[src/rtl/sub_div_unit_if.sv]
// ---------------------------------------------------------------------------
// sub_div_unit_if
// Operand/result bundle for sub_div_unit.
//   Operand side : valid_i, ready_o, y_i (ACC_W), b_i (ACC_W), a_i (WIDTH)
//   Result side  : valid_o, ready_i, x_sat_o (WIDTH), q_full_o (D),
//                  rem_o (WIDTH), sat_o, dz_o
// slave  : the divider itself.
// master : the client that supplies operands and consumes results.
// ---------------------------------------------------------------------------
interface sub_div_unit_if #(
   parameter int WIDTH = 16,
   parameter int MAXN  = 16
);
   localparam int ACC_W = 2*WIDTH + $clog2(MAXN);
   localparam int D     = ACC_W + 1;

   logic                    valid_i;
   logic                    ready_o;
   logic signed [ACC_W-1:0] y_i;
   logic signed [ACC_W-1:0] b_i;
   logic signed [WIDTH-1:0] a_i;
   logic                    valid_o;
   logic                    ready_i;
   logic signed [WIDTH-1:0] x_sat_o;
   logic signed [D-1:0]     q_full_o;
   logic signed [WIDTH-1:0] rem_o;
   logic                    sat_o;
   logic                    dz_o;

   modport slave (
      input  valid_i, y_i, b_i, a_i, ready_i,
      output ready_o, valid_o, x_sat_o, q_full_o, rem_o, sat_o, dz_o
   );

   modport master (
      output valid_i, y_i, b_i, a_i, ready_i,
      input  ready_o, valid_o, x_sat_o, q_full_o, rem_o, sat_o, dz_o
   );
endinterface

[src/rtl/sub_div_unit.sv]
// ---------------------------------------------------------------------------
// sub_div_unit
// Recovers x = (y - b) / a with a multi-cycle signed restoring divider.
//   clk_i  : clock, rising edge
//   rst_ni : synchronous active-low reset
//   bus    : sub_div_unit_if.slave
//            operands y_i, b_i (ACC_W), a_i (WIDTH) with valid_i/ready_o;
//            results x_sat_o, q_full_o, rem_o, sat_o, dz_o with
//            valid_o/ready_i.
// A nonzero divisor takes D CALC cycles plus one FIX cycle; a zero divisor
// goes straight to DONE with saturated outputs.
// ---------------------------------------------------------------------------
module sub_div_unit #(
   parameter int WIDTH = 16,
   parameter int MAXN  = 16
) (
   input  logic clk_i,
   input  logic rst_ni,
   sub_div_unit_if.slave bus
);
   localparam int ACC_W = 2*WIDTH + $clog2(MAXN);
   localparam int D     = ACC_W + 1;
   localparam int CNT_W = $clog2(D);

   localparam logic signed [WIDTH-1:0] XMAX = {1'b0, {(WIDTH-1){1'b1}}};
   localparam logic signed [WIDTH-1:0] XMIN = {1'b1, {(WIDTH-1){1'b0}}};

   typedef enum logic [1:0] {S_IDLE, S_CALC, S_FIX, S_DONE} state_t;

   state_t r_state;
   state_t w_state_nxt;

   logic [CNT_W-1:0] r_cnt;
   // Holds |n| at accept; quotient bits shift in from the bottom as the
   // dividend bits shift out of the top, so it ends up holding |q|.
   logic [D-1:0]     r_num;
   logic [WIDTH-1:0] r_den;
   logic [WIDTH-1:0] r_rem;
   logic             r_neg_n;
   logic             r_neg_a;

   logic signed [WIDTH-1:0] r_x_sat;
   logic signed [D-1:0]     r_q_full;
   logic signed [WIDTH-1:0] r_rem_out;
   logic                    r_sat;
   logic                    r_dz;

   logic signed [D-1:0]     w_n;
   logic [D-1:0]            w_n_mag;
   logic [WIDTH-1:0]        w_a_mag;
   logic                    w_a_zero;
   logic [WIDTH:0]          w_trial;
   logic                    w_ge;
   logic [WIDTH-1:0]        w_diff;
   logic signed [D-1:0]     w_q_fix;
   logic signed [WIDTH-1:0] w_rem_fix;
   logic [WIDTH:0]          w_sat_res;

   // Returns {clipped, value}: clipped when the bits above the WIDTH-bit
   // signed range are not a pure sign extension.
   function automatic logic [WIDTH:0] f_sat(input logic signed [D-1:0] q);
      logic clip;
      clip = !((&q[D-1:WIDTH-1]) || !(|q[D-1:WIDTH-1]));
      if (clip)
         f_sat = {1'b1, (q[D-1] ? XMIN : XMAX)};
      else
         f_sat = {1'b0, q[WIDTH-1:0]};
   endfunction

   // Exact D-bit dividend: both operands sign-extended by one bit.
   assign w_n      = {bus.y_i[ACC_W-1], bus.y_i} - {bus.b_i[ACC_W-1], bus.b_i};
   assign w_n_mag  = w_n[D-1] ? -w_n : w_n;
   // Unsigned WIDTH-bit magnitude, so -2^(WIDTH-1) maps to 2^(WIDTH-1).
   assign w_a_mag  = bus.a_i[WIDTH-1] ? -bus.a_i : bus.a_i;
   assign w_a_zero = (bus.a_i == '0);

   assign w_trial  = {r_rem, r_num[D-1]};
   assign w_ge     = (w_trial >= {1'b0, r_den});
   // Only used when w_ge, so the result is below r_den and fits WIDTH bits.
   assign w_diff   = w_trial[WIDTH-1:0] - r_den;

   assign w_q_fix   = (r_neg_n ^ r_neg_a) ? -r_num : r_num;
   assign w_rem_fix = r_neg_n ? -r_rem : r_rem;
   assign w_sat_res = f_sat(w_q_fix);

   assign bus.ready_o  = (r_state == S_IDLE);
   assign bus.valid_o  = (r_state == S_DONE);
   assign bus.x_sat_o  = r_x_sat;
   assign bus.q_full_o = r_q_full;
   assign bus.rem_o    = r_rem_out;
   assign bus.sat_o    = r_sat;
   assign bus.dz_o     = r_dz;

   always_ff @(posedge clk_i) begin
      if (!rst_ni)
         r_state <= S_IDLE;
      else
         r_state <= w_state_nxt;
   end

   always_comb begin
      w_state_nxt = r_state;
      case (r_state)
         S_IDLE: if (bus.valid_i) w_state_nxt = w_a_zero ? S_DONE : S_CALC;
         S_CALC: if (r_cnt == '0) w_state_nxt = S_FIX;
         S_FIX:  w_state_nxt = S_DONE;
         S_DONE: if (bus.ready_i) w_state_nxt = S_IDLE;
         default: w_state_nxt = S_IDLE;
      endcase
   end

   always_ff @(posedge clk_i) begin
      if (!rst_ni) begin
         r_cnt     <= '0;
         r_x_sat   <= '0;
         r_q_full  <= '0;
         r_rem_out <= '0;
         r_sat     <= 1'b0;
         r_dz      <= 1'b0;
      end else begin
         case (r_state)
            S_IDLE: begin
               if (bus.valid_i) begin
                  r_num   <= w_n_mag;
                  r_den   <= w_a_mag;
                  r_rem   <= '0;
                  r_neg_n <= w_n[D-1];
                  r_neg_a <= bus.a_i[WIDTH-1];
                  r_cnt   <= CNT_W'(D-1);
                  if (w_a_zero) begin
                     r_x_sat   <= w_n[D-1] ? XMIN : XMAX;
                     r_q_full  <= '0;
                     r_rem_out <= '0;
                     r_sat     <= 1'b1;
                     r_dz      <= 1'b1;
                  end
               end
            end
            S_CALC: begin
               r_rem <= w_ge ? w_diff : w_trial[WIDTH-1:0];
               r_num <= {r_num[D-2:0], w_ge};
               r_cnt <= r_cnt - CNT_W'(1);
            end
            S_FIX: begin
               r_q_full  <= w_q_fix;
               r_rem_out <= w_rem_fix;
               r_x_sat   <= w_sat_res[WIDTH-1:0];
               r_sat     <= w_sat_res[WIDTH];
               r_dz      <= 1'b0;
            end
            default: ;
         endcase
      end
   end
endmodule

[src/flat_wrapper.sv]
// flat-port wrapper written by rule: the top's interface ports become plain ports
module sub_div_unit_flat 
#(
   parameter int WIDTH = 16,
   parameter int MAXN  = 16
)
  (clk_i, rst_ni, bus_valid_i, bus_y_i, bus_b_i, bus_a_i, bus_ready_i, bus_ready_o, bus_valid_o, bus_x_sat_o, bus_q_full_o, bus_rem_o, bus_sat_o, bus_dz_o);
  sub_div_unit_if #(.WIDTH(WIDTH), .MAXN(MAXN)) bus_i ();
  input  logic clk_i;
  input  logic rst_ni;
  input wire logic [$bits(bus_i.valid_i)-1:0] bus_valid_i;
  input wire logic [$bits(bus_i.y_i)-1:0] bus_y_i;
  input wire logic [$bits(bus_i.b_i)-1:0] bus_b_i;
  input wire logic [$bits(bus_i.a_i)-1:0] bus_a_i;
  input wire logic [$bits(bus_i.ready_i)-1:0] bus_ready_i;
  output wire logic [$bits(bus_i.ready_o)-1:0] bus_ready_o;
  output wire logic [$bits(bus_i.valid_o)-1:0] bus_valid_o;
  output wire logic [$bits(bus_i.x_sat_o)-1:0] bus_x_sat_o;
  output wire logic [$bits(bus_i.q_full_o)-1:0] bus_q_full_o;
  output wire logic [$bits(bus_i.rem_o)-1:0] bus_rem_o;
  output wire logic [$bits(bus_i.sat_o)-1:0] bus_sat_o;
  output wire logic [$bits(bus_i.dz_o)-1:0] bus_dz_o;
  assign bus_i.valid_i = bus_valid_i;
  assign bus_i.y_i = bus_y_i;
  assign bus_i.b_i = bus_b_i;
  assign bus_i.a_i = bus_a_i;
  assign bus_i.ready_i = bus_ready_i;
  assign bus_ready_o = bus_i.ready_o;
  assign bus_valid_o = bus_i.valid_o;
  assign bus_x_sat_o = bus_i.x_sat_o;
  assign bus_q_full_o = bus_i.q_full_o;
  assign bus_rem_o = bus_i.rem_o;
  assign bus_sat_o = bus_i.sat_o;
  assign bus_dz_o = bus_i.dz_o;
  sub_div_unit #(.WIDTH(WIDTH), .MAXN(MAXN)) u_core (.clk_i(clk_i), .rst_ni(rst_ni), .bus(bus_i));
endmodule
[config.mk]
export PLATFORM = ihp-sg13g2
export DESIGN_NAME = sub_div_unit_flat
export DESIGN_NICKNAME = d
export VERILOG_FILES = /design/src/rtl/sub_div_unit_if.sv /design/src/rtl/sub_div_unit.sv /design/src/flat_wrapper.sv
export SDC_FILE = /design/constraint.sdc
export NUM_CORES = 1
export LEC_CHECK = 0
export BUFFER_PORTS_ARGS = -buffer_cell sg13g2_buf_2
export CAP_MARGIN = 20
export CORE_MARGIN = 20
export CORE_UTILIZATION = 36
export DETAILED_ROUTE_END_ITERATION = 8
export GPL_TIMING_DRIVEN = 0
export PLACE_DENSITY_LB_ADDON = 0.1
export SYNTH_ARGS = -nofsm -noshare
export SYNTH_HDL_FRONTEND = slang
export SYNTH_SLANG_ARGS = --single-unit
[constraint.sdc]
create_clock -name clk_i -period 4.2 [get_ports clk_i]
set_input_delay 0.63 -clock clk_i [delete_from_list [all_inputs] [get_ports clk_i]]
set_output_delay 0.63 -clock clk_i [all_outputs]
set_load 0.01 [all_outputs]
==> run summary, run 1 <==
worst r2r path cells - 24
Area Overhead vs Synth - 18.7%
Clock Skews - 0.00830 ns
Power Total - 6750 uW
core area - 61600 sq um
Max VDD drop - 0.00444 V
CP top delay family - buffers and inverters
final setup fails - 0
area of the multi-input gates - 13000 sq um
Residual DRC - 0
via count - 12063
Synth top area share - 0.324
Core Util, Final - 0.437
CP required - 4.44 ns
Worst R2R End - u_core.bus.x_sat_o[9]
CTS tree - done
r2r startpoint - u_core.r_num[0]
PortBufs - 122
dpl cell area - 25300 sq um
Setup Buffers After CTS - 0
slowest CP cell - xor2_1
clock slew at reported path FFs - 0.03 ns
ranking of synthesized cells by area - dfrbpq_1 (32%), xnor2_1 (6.8%), o21ai_1 (6.7%)
DRT iter0 DRCs - 478
Skew-Pair Late Insertion Delay - 0.38 ns
unrepaired setup endpoints after global routing - false
antenna violations before repair - 0
HPWL after DPL - 45800 um
Metal4 routed WL - 1050 um
Post-Syn Instances - 1733
Max Freq - 290 MHz
crit share post-route - 0.820
mux share of post-synthesis cell area - 0.0104
DIE AREA - 84600 sq um
final hold vios - 0
WL/cell - 25.7 um
relative slew slack - 0.810
Rows - 65
hold path startpoint - u_core.bus.x_sat_o[8]
Initial Utilization - 0.368
Clock Sinks - 150
first-pass GRT wire length - 83800 um
Setup crit end kind - flop
Lkg Pwr - 2.27 uW
worst setup path endpoint - u_core.bus.x_sat_o[9]
I/O pin count - 165
startpoint types - flop
Routed Metal3 length - 27200 um
Setup crit start - u_core.r_num[0]
CTS resizes - 0
main combinational cell family by area after synthesis - simple AND/OR/NAND/NOR gates
critical path cell sequence - buf_4 > or4_1 > buf_2 > nor4_1 > buf_2 > and4_1 > buf_8 > buf_1 > nand3_1 > buf_1 > nor4_1 > a21oi_1 > xor2_1 > nand4_1 > o21ai_1 > buf_2 > and2_1 > buf_2 > nand2b_1 > nand3_1 > buf_2 > buf_8 > buf_1 > o21ai_1
flop2flop setup slack - 0.76 ns
post-synthesis simple-gate area fraction - 0.262
clock power share - 0.245
Synth Register Bits - 150
Tap Count - 0
First-pass DRT Iterations - 4
FF+latch area - 7350 sq um
Levels on crit path - 24
Hold Path Class - reg2reg
Top FF cell, synth - dfrbpq_1
mapped cell area - 22700 sq um
violated checks - max-fanout violations
CTS root buffer - buf_8
measured slew at the worst slew-check pin - 0.476 ns
most common cell in the netlist - buf_1
setup total negative slack - 0 ns
WS Path Type - reg2reg
CP arrival - 3.69 ns
Yosys Warn Count - 1
final hold slack - 0.281 ns
GP Congestion - 0.521
Tmin final - 3.44 ns
DR vias/cell - 5.66
CP bufs+invs - 11
cts hold-fix bufs - 0
die width - 291 um
sequential share of power - 0.369
largest net degree at the start of global routing - 17
ant diodes - 0
top cells by count, synth - buf_1 (177), nand2_1 (176), o21ai_1 (167), dfrbpq_1 (150), nor2b_1 (118)
cts bufs inserted - 49
post-synth top area cell - dfrbpq_1
Switching Fraction - 0.320
deepest clock path buffer count - 3
Crit path top cell by count - buf_2
Metal2 Wirelength - 26600 um
Avg Cell Area, Syn - 13.1 sq um
combinational share of power - 0.387
CTS H-tree lvls - 5
cell area after layout - 26900 sq um
Nets - 2214
vias in the first global route - 12576
max-fanout violation count - 1
NetSw - 2160 uW
Tot GR Track Use - 0.0846
xor and xnor area share after synthesis - 0.113
Antenna Violating Nets Remaining - 0
final slew viol count - 0
Pint - 4590 uW
FILL cells - 3974
pwr dens - 251 nW/um^2
Critical Path Fanout Max - 8
register area share after synthesis - 0.324
synth unique cells - 36
gr ovfl total - 0
status - finished with violations
compound-gate portion of the synthesized area - 0.186
chip height - 291 um
WL final - 54800 um
max incr delay on CP - 0.21 ns
share of layout cells above drive strength 1 - 0.112
Max Cap Violations - 0
==> routing by layer <==
layer   part of all wire  vias up  global-route usage
Metal5                 0        -                   0
Metal1                 -     6533                   -
Metal4             0.019        0            0.000913
Metal3              0.50      163               0.152
Metal2              0.49     5367               0.188
==> cell type report <==
type,instances,share of cell area
clock inverter,10,0.00202
clock buffer,49,0.0559
buffer,234,0.0736
timing repair buffer,189,0.0592
tie,150,0.0405
sequential,150,0.273
multi-input combinational,1282,0.482
inverter,66,0.0134
==> stage by stage <==
stage	cells	worst slack (ns)
final	2130	0.756
after global routing	2130	0.444
after CTS	2130	0.725
after detailed placement	2071	0.497
after global placement	2004	0.730
after floorplan	1882	1.08
==> flip-flops by register name (all words and copies together), names as in the netlist <==
register,flops
u_core.bus.rem_o,16
u_core.r_neg_n,1
u_core.r_state,2
u_core.r_neg_a,1
u_core.bus.sat_o,1
u_core.bus.q_full_o,37
u_core.r_den,16
u_core.r_num,37
u_core.bus.x_sat_o,16
u_core.r_rem,16
u_core.r_cnt,6
u_core.bus.dz_o,1
==> cell usage in the layout (no fill, tap or decap), types with 24 or more instances in the layout <==
master and count:
nand2b_1 68, nand3_1 28, buf_8 40, nand2_1 176, nor2_1 113, a22oi_1 78
a21o_1 26, buf_2 158, or2_1 24, xnor2_1 106, xor2_1 71, buf_1 244
a21oi_1 94, dfrbpq_1 150, inv_1 75, nor3_1 50, o21ai_1 167, tiehi 150
nor2b_1 118, a221oi_1 47
==> power by group through the flow <==
stage          Combinational, uW  Clock, uW  Sequential [uW]
3_3_place_gp                2530          0             2500
4_1_cts                     2640       1670             2490
3_5_place_dp                2630          0             2510
5_1_grt                     2930       1740             2510
2_1_floorplan               1890          0             2500
6_report                    2610       1650             2490
==> worst min path at each step <==
stage | end | slack, ns | depth (start not counted)
after global routing | u_core.bus.x_sat_o[7] | 0.30 | 2
after floorplan | u_core.r_rem[7] | 0.26 | 2
after detailed placement | u_core.r_rem[7] | 0.28 | 2
final | u_core.bus.x_sat_o[8] | 0.28 | 2
after CTS | u_core.r_rem[7] | 0.28 | 2
after global placement | u_core.bus.x_sat_o[9] | 0.27 | 2
==> cell families after synthesis <==
logic type / count (synthesis)
buffers and inverters: 300
XOR/XNOR: 177
flip-flops: 150
AND/OR/NAND/NOR: 680
other: 1
multiplexers: 13
AO/OA/AOI/OAI: 412
==> worst min-delay path, stage by stage, from the launching register on <==
cell	delay [ns]
dfrbpq_1	0.17
nand2_1	0.04
o21ai_1	0.04
Power figures use the tool's default switching activity.
==> run 2: changes to the inputs <==
==> constraint.sdc (replaced) <==
create_clock -name clk_i -period 3.15 [get_ports clk_i]
set_input_delay 0.4725 -clock clk_i [delete_from_list [all_inputs] [get_ports clk_i]]
set_output_delay 0.4725 -clock clk_i [all_outputs]
set_load 0.01 [all_outputs]
==> run 2 against run 1 <==
Net effect:
- the run still ends with max-fanout violations unresolved
- combinational power is 35% higher
- via count is 1.1% higher
- largest cell class unchanged
- die area stayed put
- final area is 0.91% higher
- hold slack better by 0.0013 ns
- worst setup slack worse by 0.59 ns
- highest routed layer unchanged
- core utilization is 0.40 points higher
- clock skew hardly changed
- sequential power is 33% higher
- count of clock-buffer cells in the layout stayed put
- sequential share of layout area is 0.25 points lower
- first-iteration DRC count is 10% higher
==> run summary, run 2 (same netlist as run 1, synthesis figures left out) <==
status - finished with violations
violated checks - max-fanout violations
CTS tree - done
final hold vios - 0
Setup crit start - u_core.r_num[1]
Hold Path Class - reg2reg
core area - 61600 sq um
dpl cell area - 25300 sq um
Setup crit end kind - flop
hold path startpoint - u_core.bus.x_sat_o[7]
Min-Delay Endpoint - u_core.bus.x_sat_o[7]
clock slew at reported path FFs - 0.03 ns
dpl cells - 2071
Max Freq - 335 MHz
HPWL after DPL - 45800 um
ant diodes - 0
I/O pin count - 165
DR vias/cell - 5.68
worst r2r path cells - 25
CTS H-tree lvls - 5
Antenna Violating Nets Remaining - 0
gr ovfl total - 0
pwr dens - 333 nW/um^2
first-pass GRT wire length - 83900 um
CP arrival - 3.23 ns
via count - 12195
cts hold-fix bufs - 0
DIE AREA - 84600 sq um
crit share post-route - 0.946
Nets - 2232
cts bufs inserted - 49
Clock Sinks - 150
vias in the first global route - 12589
WS Path Type - reg2reg
Post-Layout Cell Count - 2148
setup total negative slack - 0 ns
PortBufs - 122
antenna violations before repair - 0
share of layout cells above drive strength 1 - 0.118
Lkg Pwr - 2.26 uW
max-fanout violation count - 1
hold path depth - 2
most frequent cells in the layout - buf_1 (252), nand2_1 (176), o21ai_1 (167), buf_2 (163)
Initial Utilization - 0.368
Clock Skews - 0.00878 ns
flop2flop setup slack - 0.17 ns
final hold slack - 0.283 ns
deepest clock path buffer count - 3
GP Congestion - 0.521
Rows - 65
CP required - 3.39 ns
r2r startpoint - u_core.r_num[1]
CTS root buffer - buf_8
WL/cell - 25.6 um
First-pass DRT Iterations - 4
Max Cap Violations - 0
Max VDD drop - 0.00594 V
chip height - 291 um
Critical Path Fanout Max - 8
final setup fails - 0
Tot GR Track Use - 0.0847
die width - 291 um
Core Util, Final - 0.441
cell area after layout - 27100 sq um
DRT iter0 DRCs - 526
Tap Count - 0
Worst R2R End - u_core.bus.x_sat_o[11]
relative slew slack - 0.847
final slew viol count - 0
commonest non-fill, non-tap cell in the layout - buf_1
measured slew at the worst slew-check pin - 0.383 ns
Tmin final - 2.98 ns
largest net degree at the start of global routing - 17
Residual DRC - 0
Skew-Pair Late Insertion Delay - 0.38 ns
startpoint types - flop
WL final - 55000 um
Area Overhead vs Synth - 19.8%
## run 2: cell count changes in the layout (fill, tap and decap cells not counted)
cell	delta
a21oi_1	-1
nor3_1	-2
nor3_2	+2
a21oi_2	+1
nor4_2	+2
buf_8	+3
buf_2	+5
nor4_1	-2
buf_1	+8
buf_4	+2
## run 2: timing repair
action,CTS,global route
gates cloned,0,0
setup buffers,2,16
pin swaps,2,13
endpoints found under the setup margin,15,34
gates resized for setup,5,13
## run 2: how the worst max path moves through the flow
| stage | endpoint | slack [ns] | depth (start not counted) |
|---|---|---|---|
| global placement | u_core.r_num[35] | -0.16 | 22 |
| floorplan | u_core.r_num[35] | 0.18 | 21 |
| finish | u_core.bus.x_sat_o[11] | 0.17 | 25 |
| CTS | u_core.bus.x_sat_o[9] | 0.003 | 24 |
| detailed placement | u_core.bus.rem_o[8] | -0.40 | 20 |
| global route | u_core.bus.x_sat_o[6] | -0.01 | 24 |
## run 2: layer usage
metal | vias to the layer above | wire, um | track usage | part of all wire
Metal3 | 175 | 27200 | 0.152 | 0.49
Metal5 | - | 0 | 0 | 0
Metal1 | 6578 | - | - | -
Metal4 | 0 | 1260 | 0.00122 | 0.023
Metal2 | 5442 | 26600 | 0.189 | 0.48
## run 2: area by class of cell
type	count	area, sq um
multi-input cells	1282	13000
clock buffers	49	1500
repair buffers	207	1780
fillers	3970	34400
inverters	66	361
flip-flops and latches	150	7350
clock inverters	10	54.4
plain buffers	234	1990
tie cells	150	1090
## run 2: critical path, stage by stage, from the launching register on
cell	delay [ns]
dfrbpq_1	0.17
buf_4	0.09
or4_1	0.21
buf_2	0.10
nor4_2	0.08
buf_2	0.13
and4_1	0.18
buf_8	0.09
buf_8	0.07
nand3_1	0.08
buf_2	0.12
nor4_2	0.16
buf_1	0.11
nor2_1	0.05
mux2_1	0.17
nand4_1	0.11
o21ai_1	0.09
buf_2	0.12
and2_1	0.09
buf_2	0.09
nand2b_1	0.08
nand3_1	0.10
buf_2	0.12
buf_8	0.08
buf_4	0.09
o21ai_1	0.09
## run 2: metrics by stage
stage / power, uW / setup slack (ns)
global placement: 6710 / -0.162
finish: 9050 / 0.169
CTS: 9080 / 0.00339
detailed placement: 6840 / -0.395
global route: 9630 / -0.0110
floorplan: 5840 / 0.184
## run 2: power breakdown
group / internal, uW / total [uW] / switching, uW
clock network: 1520 / 2200 / 686
registers: 3210 / 3320 / 109
logic: 1430 / 3530 / 2100
==> run 3: changes to the inputs <==
==> constraint.sdc (replaced) <==
create_clock -name clk_i -period 3.15 [get_ports clk_i]
set_input_delay 0.315 -clock clk_i [delete_from_list [all_inputs] [get_ports clk_i]]
set_output_delay 0.315 -clock clk_i [all_outputs]
set_load 0.01 [all_outputs]
==> run 3 against run 2 <==
Net effect:
- flip-flop and latch count unchanged
- the run still ends with max-fanout violations unresolved
- maximum frequency barely moved
- final area is 0.12% lower
- critical path depth stayed put
- highest routed layer is now Metal5
- combinational power about the same
- core utilization decreased by 0.053 points
- sequential share of layout area hardly changed
- first-iteration DRC count is 11% lower
- total power about the same
- clock skew hardly changed
- final cell count about the same
==> run summary, run 3 (same netlist as run 1, synthesis figures left out) <==
Max VDD drop - 0.00595 V
dpl cells - 2071
Initial Utilization - 0.368
antenna violations before repair - 0
share of layout cells above drive strength 1 - 0.116
dpl cell area - 25300 sq um
Clock Skews - 0.00857 ns
Residual DRC - 0
WL/cell - 25.6 um
die width - 291 um
crit share post-route - 0.946
Area Overhead vs Synth - 19.6%
Tmin final - 2.98 ns
cts hold-fix bufs - 0
FILL cells - 3967
Tap Count - 0
vias in the first global route - 12592
core area - 61600 sq um
Post-Layout Cell Count - 2147
Metal4 routed WL - 1140 um
Antenna Violating Nets Remaining - 0
DIE AREA - 84600 sq um
Routed Metal3 length - 27200 um
HPWL after DPL - 45800 um
chip height - 291 um
Nets - 2231
Tot GR Track Use - 0.0847
violated checks - max-fanout violations
CP required - 3.39 ns
PortBufs - 122
CP arrival - 3.22 ns
CTS root buffer - buf_8
clock slew at reported path FFs - 0.03 ns
cell area after layout - 27100 sq um
startpoint types - flop
final slew viol count - 0
Skew-Pair Late Insertion Delay - 0.38 ns
largest net degree at the start of global routing - 17
Top Metal Used - Metal5
final setup fails - 0
Lkg Pwr - 2.26 uW
Hold Path Class - in2reg
status - finished with violations
Critical Path Fanout Max - 8
most frequent cells in the layout - buf_1 (254), nand2_1 (176), o21ai_1 (167), buf_2 (162)
cts bufs inserted - 49
CTS H-tree lvls - 5
relative slew slack - 0.849
DR vias/cell - 5.66
pwr dens - 334 nW/um^2
via count - 12147
DRT iter0 DRCs - 470
Setup crit end kind - flop
First-pass DRT Iterations - 4
Clock Sinks - 150
Power Total - 9050 uW
ant diodes - 0
WL final - 55000 um
I/O pin count - 165
final hold vios - 0
Max Cap Violations - 0
GP Congestion - 0.521
deepest clock path buffer count - 3
max-fanout violation count - 1
CTS tree - done
commonest non-fill, non-tap cell in the layout - buf_1
Rows - 65
WS Path Type - reg2reg
measured slew at the worst slew-check pin - 0.380 ns
first-pass GRT wire length - 83900 um
gr ovfl total - 0
Max Freq - 336 MHz
Metal2 Wirelength - 26700 um
run 3: final cells by class:
class                      instances  area, sq um  area share
multi-input combinational       1282        13000       0.480
sequential                       150         7350       0.271
buffer                           234         1990      0.0735
timing repair buffer             206         1750      0.0646
clock buffer                      49         1500      0.0555
tie                              150         1090      0.0402
inverter                          66          361      0.0133
clock inverter                    10         54.4     0.00201
run 3: worst max-delay path: stages, from the launching register on:
cell	delay [ns]
dfrbpq_1	0.18
buf_8	0.09
or4_1	0.20
buf_2	0.10
nor4_2	0.08
buf_2	0.13
and4_1	0.18
buf_8	0.09
buf_8	0.07
nand3_1	0.08
buf_2	0.12
nor4_2	0.16
buf_1	0.11
nor2_1	0.05
mux2_1	0.17
nand4_1	0.11
o21ai_1	0.08
buf_2	0.12
and2_1	0.08
buf_2	0.09
nand2b_1	0.08
nand3_1	0.10
buf_2	0.12
buf_8	0.08
buf_4	0.09
o21ai_1	0.10
run 3: final timing paths:
check	start	end	slack, ns	depth (start not counted)
setup / recovery	u_core.r_num[0]	u_core.bus.x_sat_o[9]	0.17	25
hold / removal	bus_a_i[13]	u_core.r_den[13]	0.16	3
setup reg to reg	u_core.r_num[0]	u_core.bus.x_sat_o[9]	0.17	25
hold reg to reg	u_core.bus.x_sat_o[7]	u_core.bus.x_sat_o[7]	0.28	2
run 3: repair_timing:
action | 4_1_cts | 5_1_grt
endpoints found under the setup margin | 11 | 28
setup buffers | 3 | 14
endpoints found under the hold margin | 0 | 0
pin swaps | 1 | 10
resized for setup | 4 | 11
run 3: report_power, final:
| part | switching [uW] | internal, uW |
|---|---|---|
| sequential | 108 | 3210 |
| clock | 688 | 1520 |
| combinational | 2100 | 1430 |
| total | 2900 | 6150 |
run 3: per-stage QoR:
stage,worst slack [ns],hold slack [ns],setup TNS [ns],util
global route,-0.0121,0.132,-0.0208,0.440
detailed placement,-0.318,0.277,-9.62,0.412
global placement,-0.00451,0.274,-0.00451,0.404
finish,0.170,0.163,0,0.440
CTS,0.0225,0.129,0,0.438
floorplan,0.342,0.263,0,-
run 3: per-layer routing:
layer,global-route usage,vias to the layer above
Metal1,-,6571
Metal2,0.189,5419
Metal3,0.152,155
Metal4,0.00122,2
Metal5,0,-
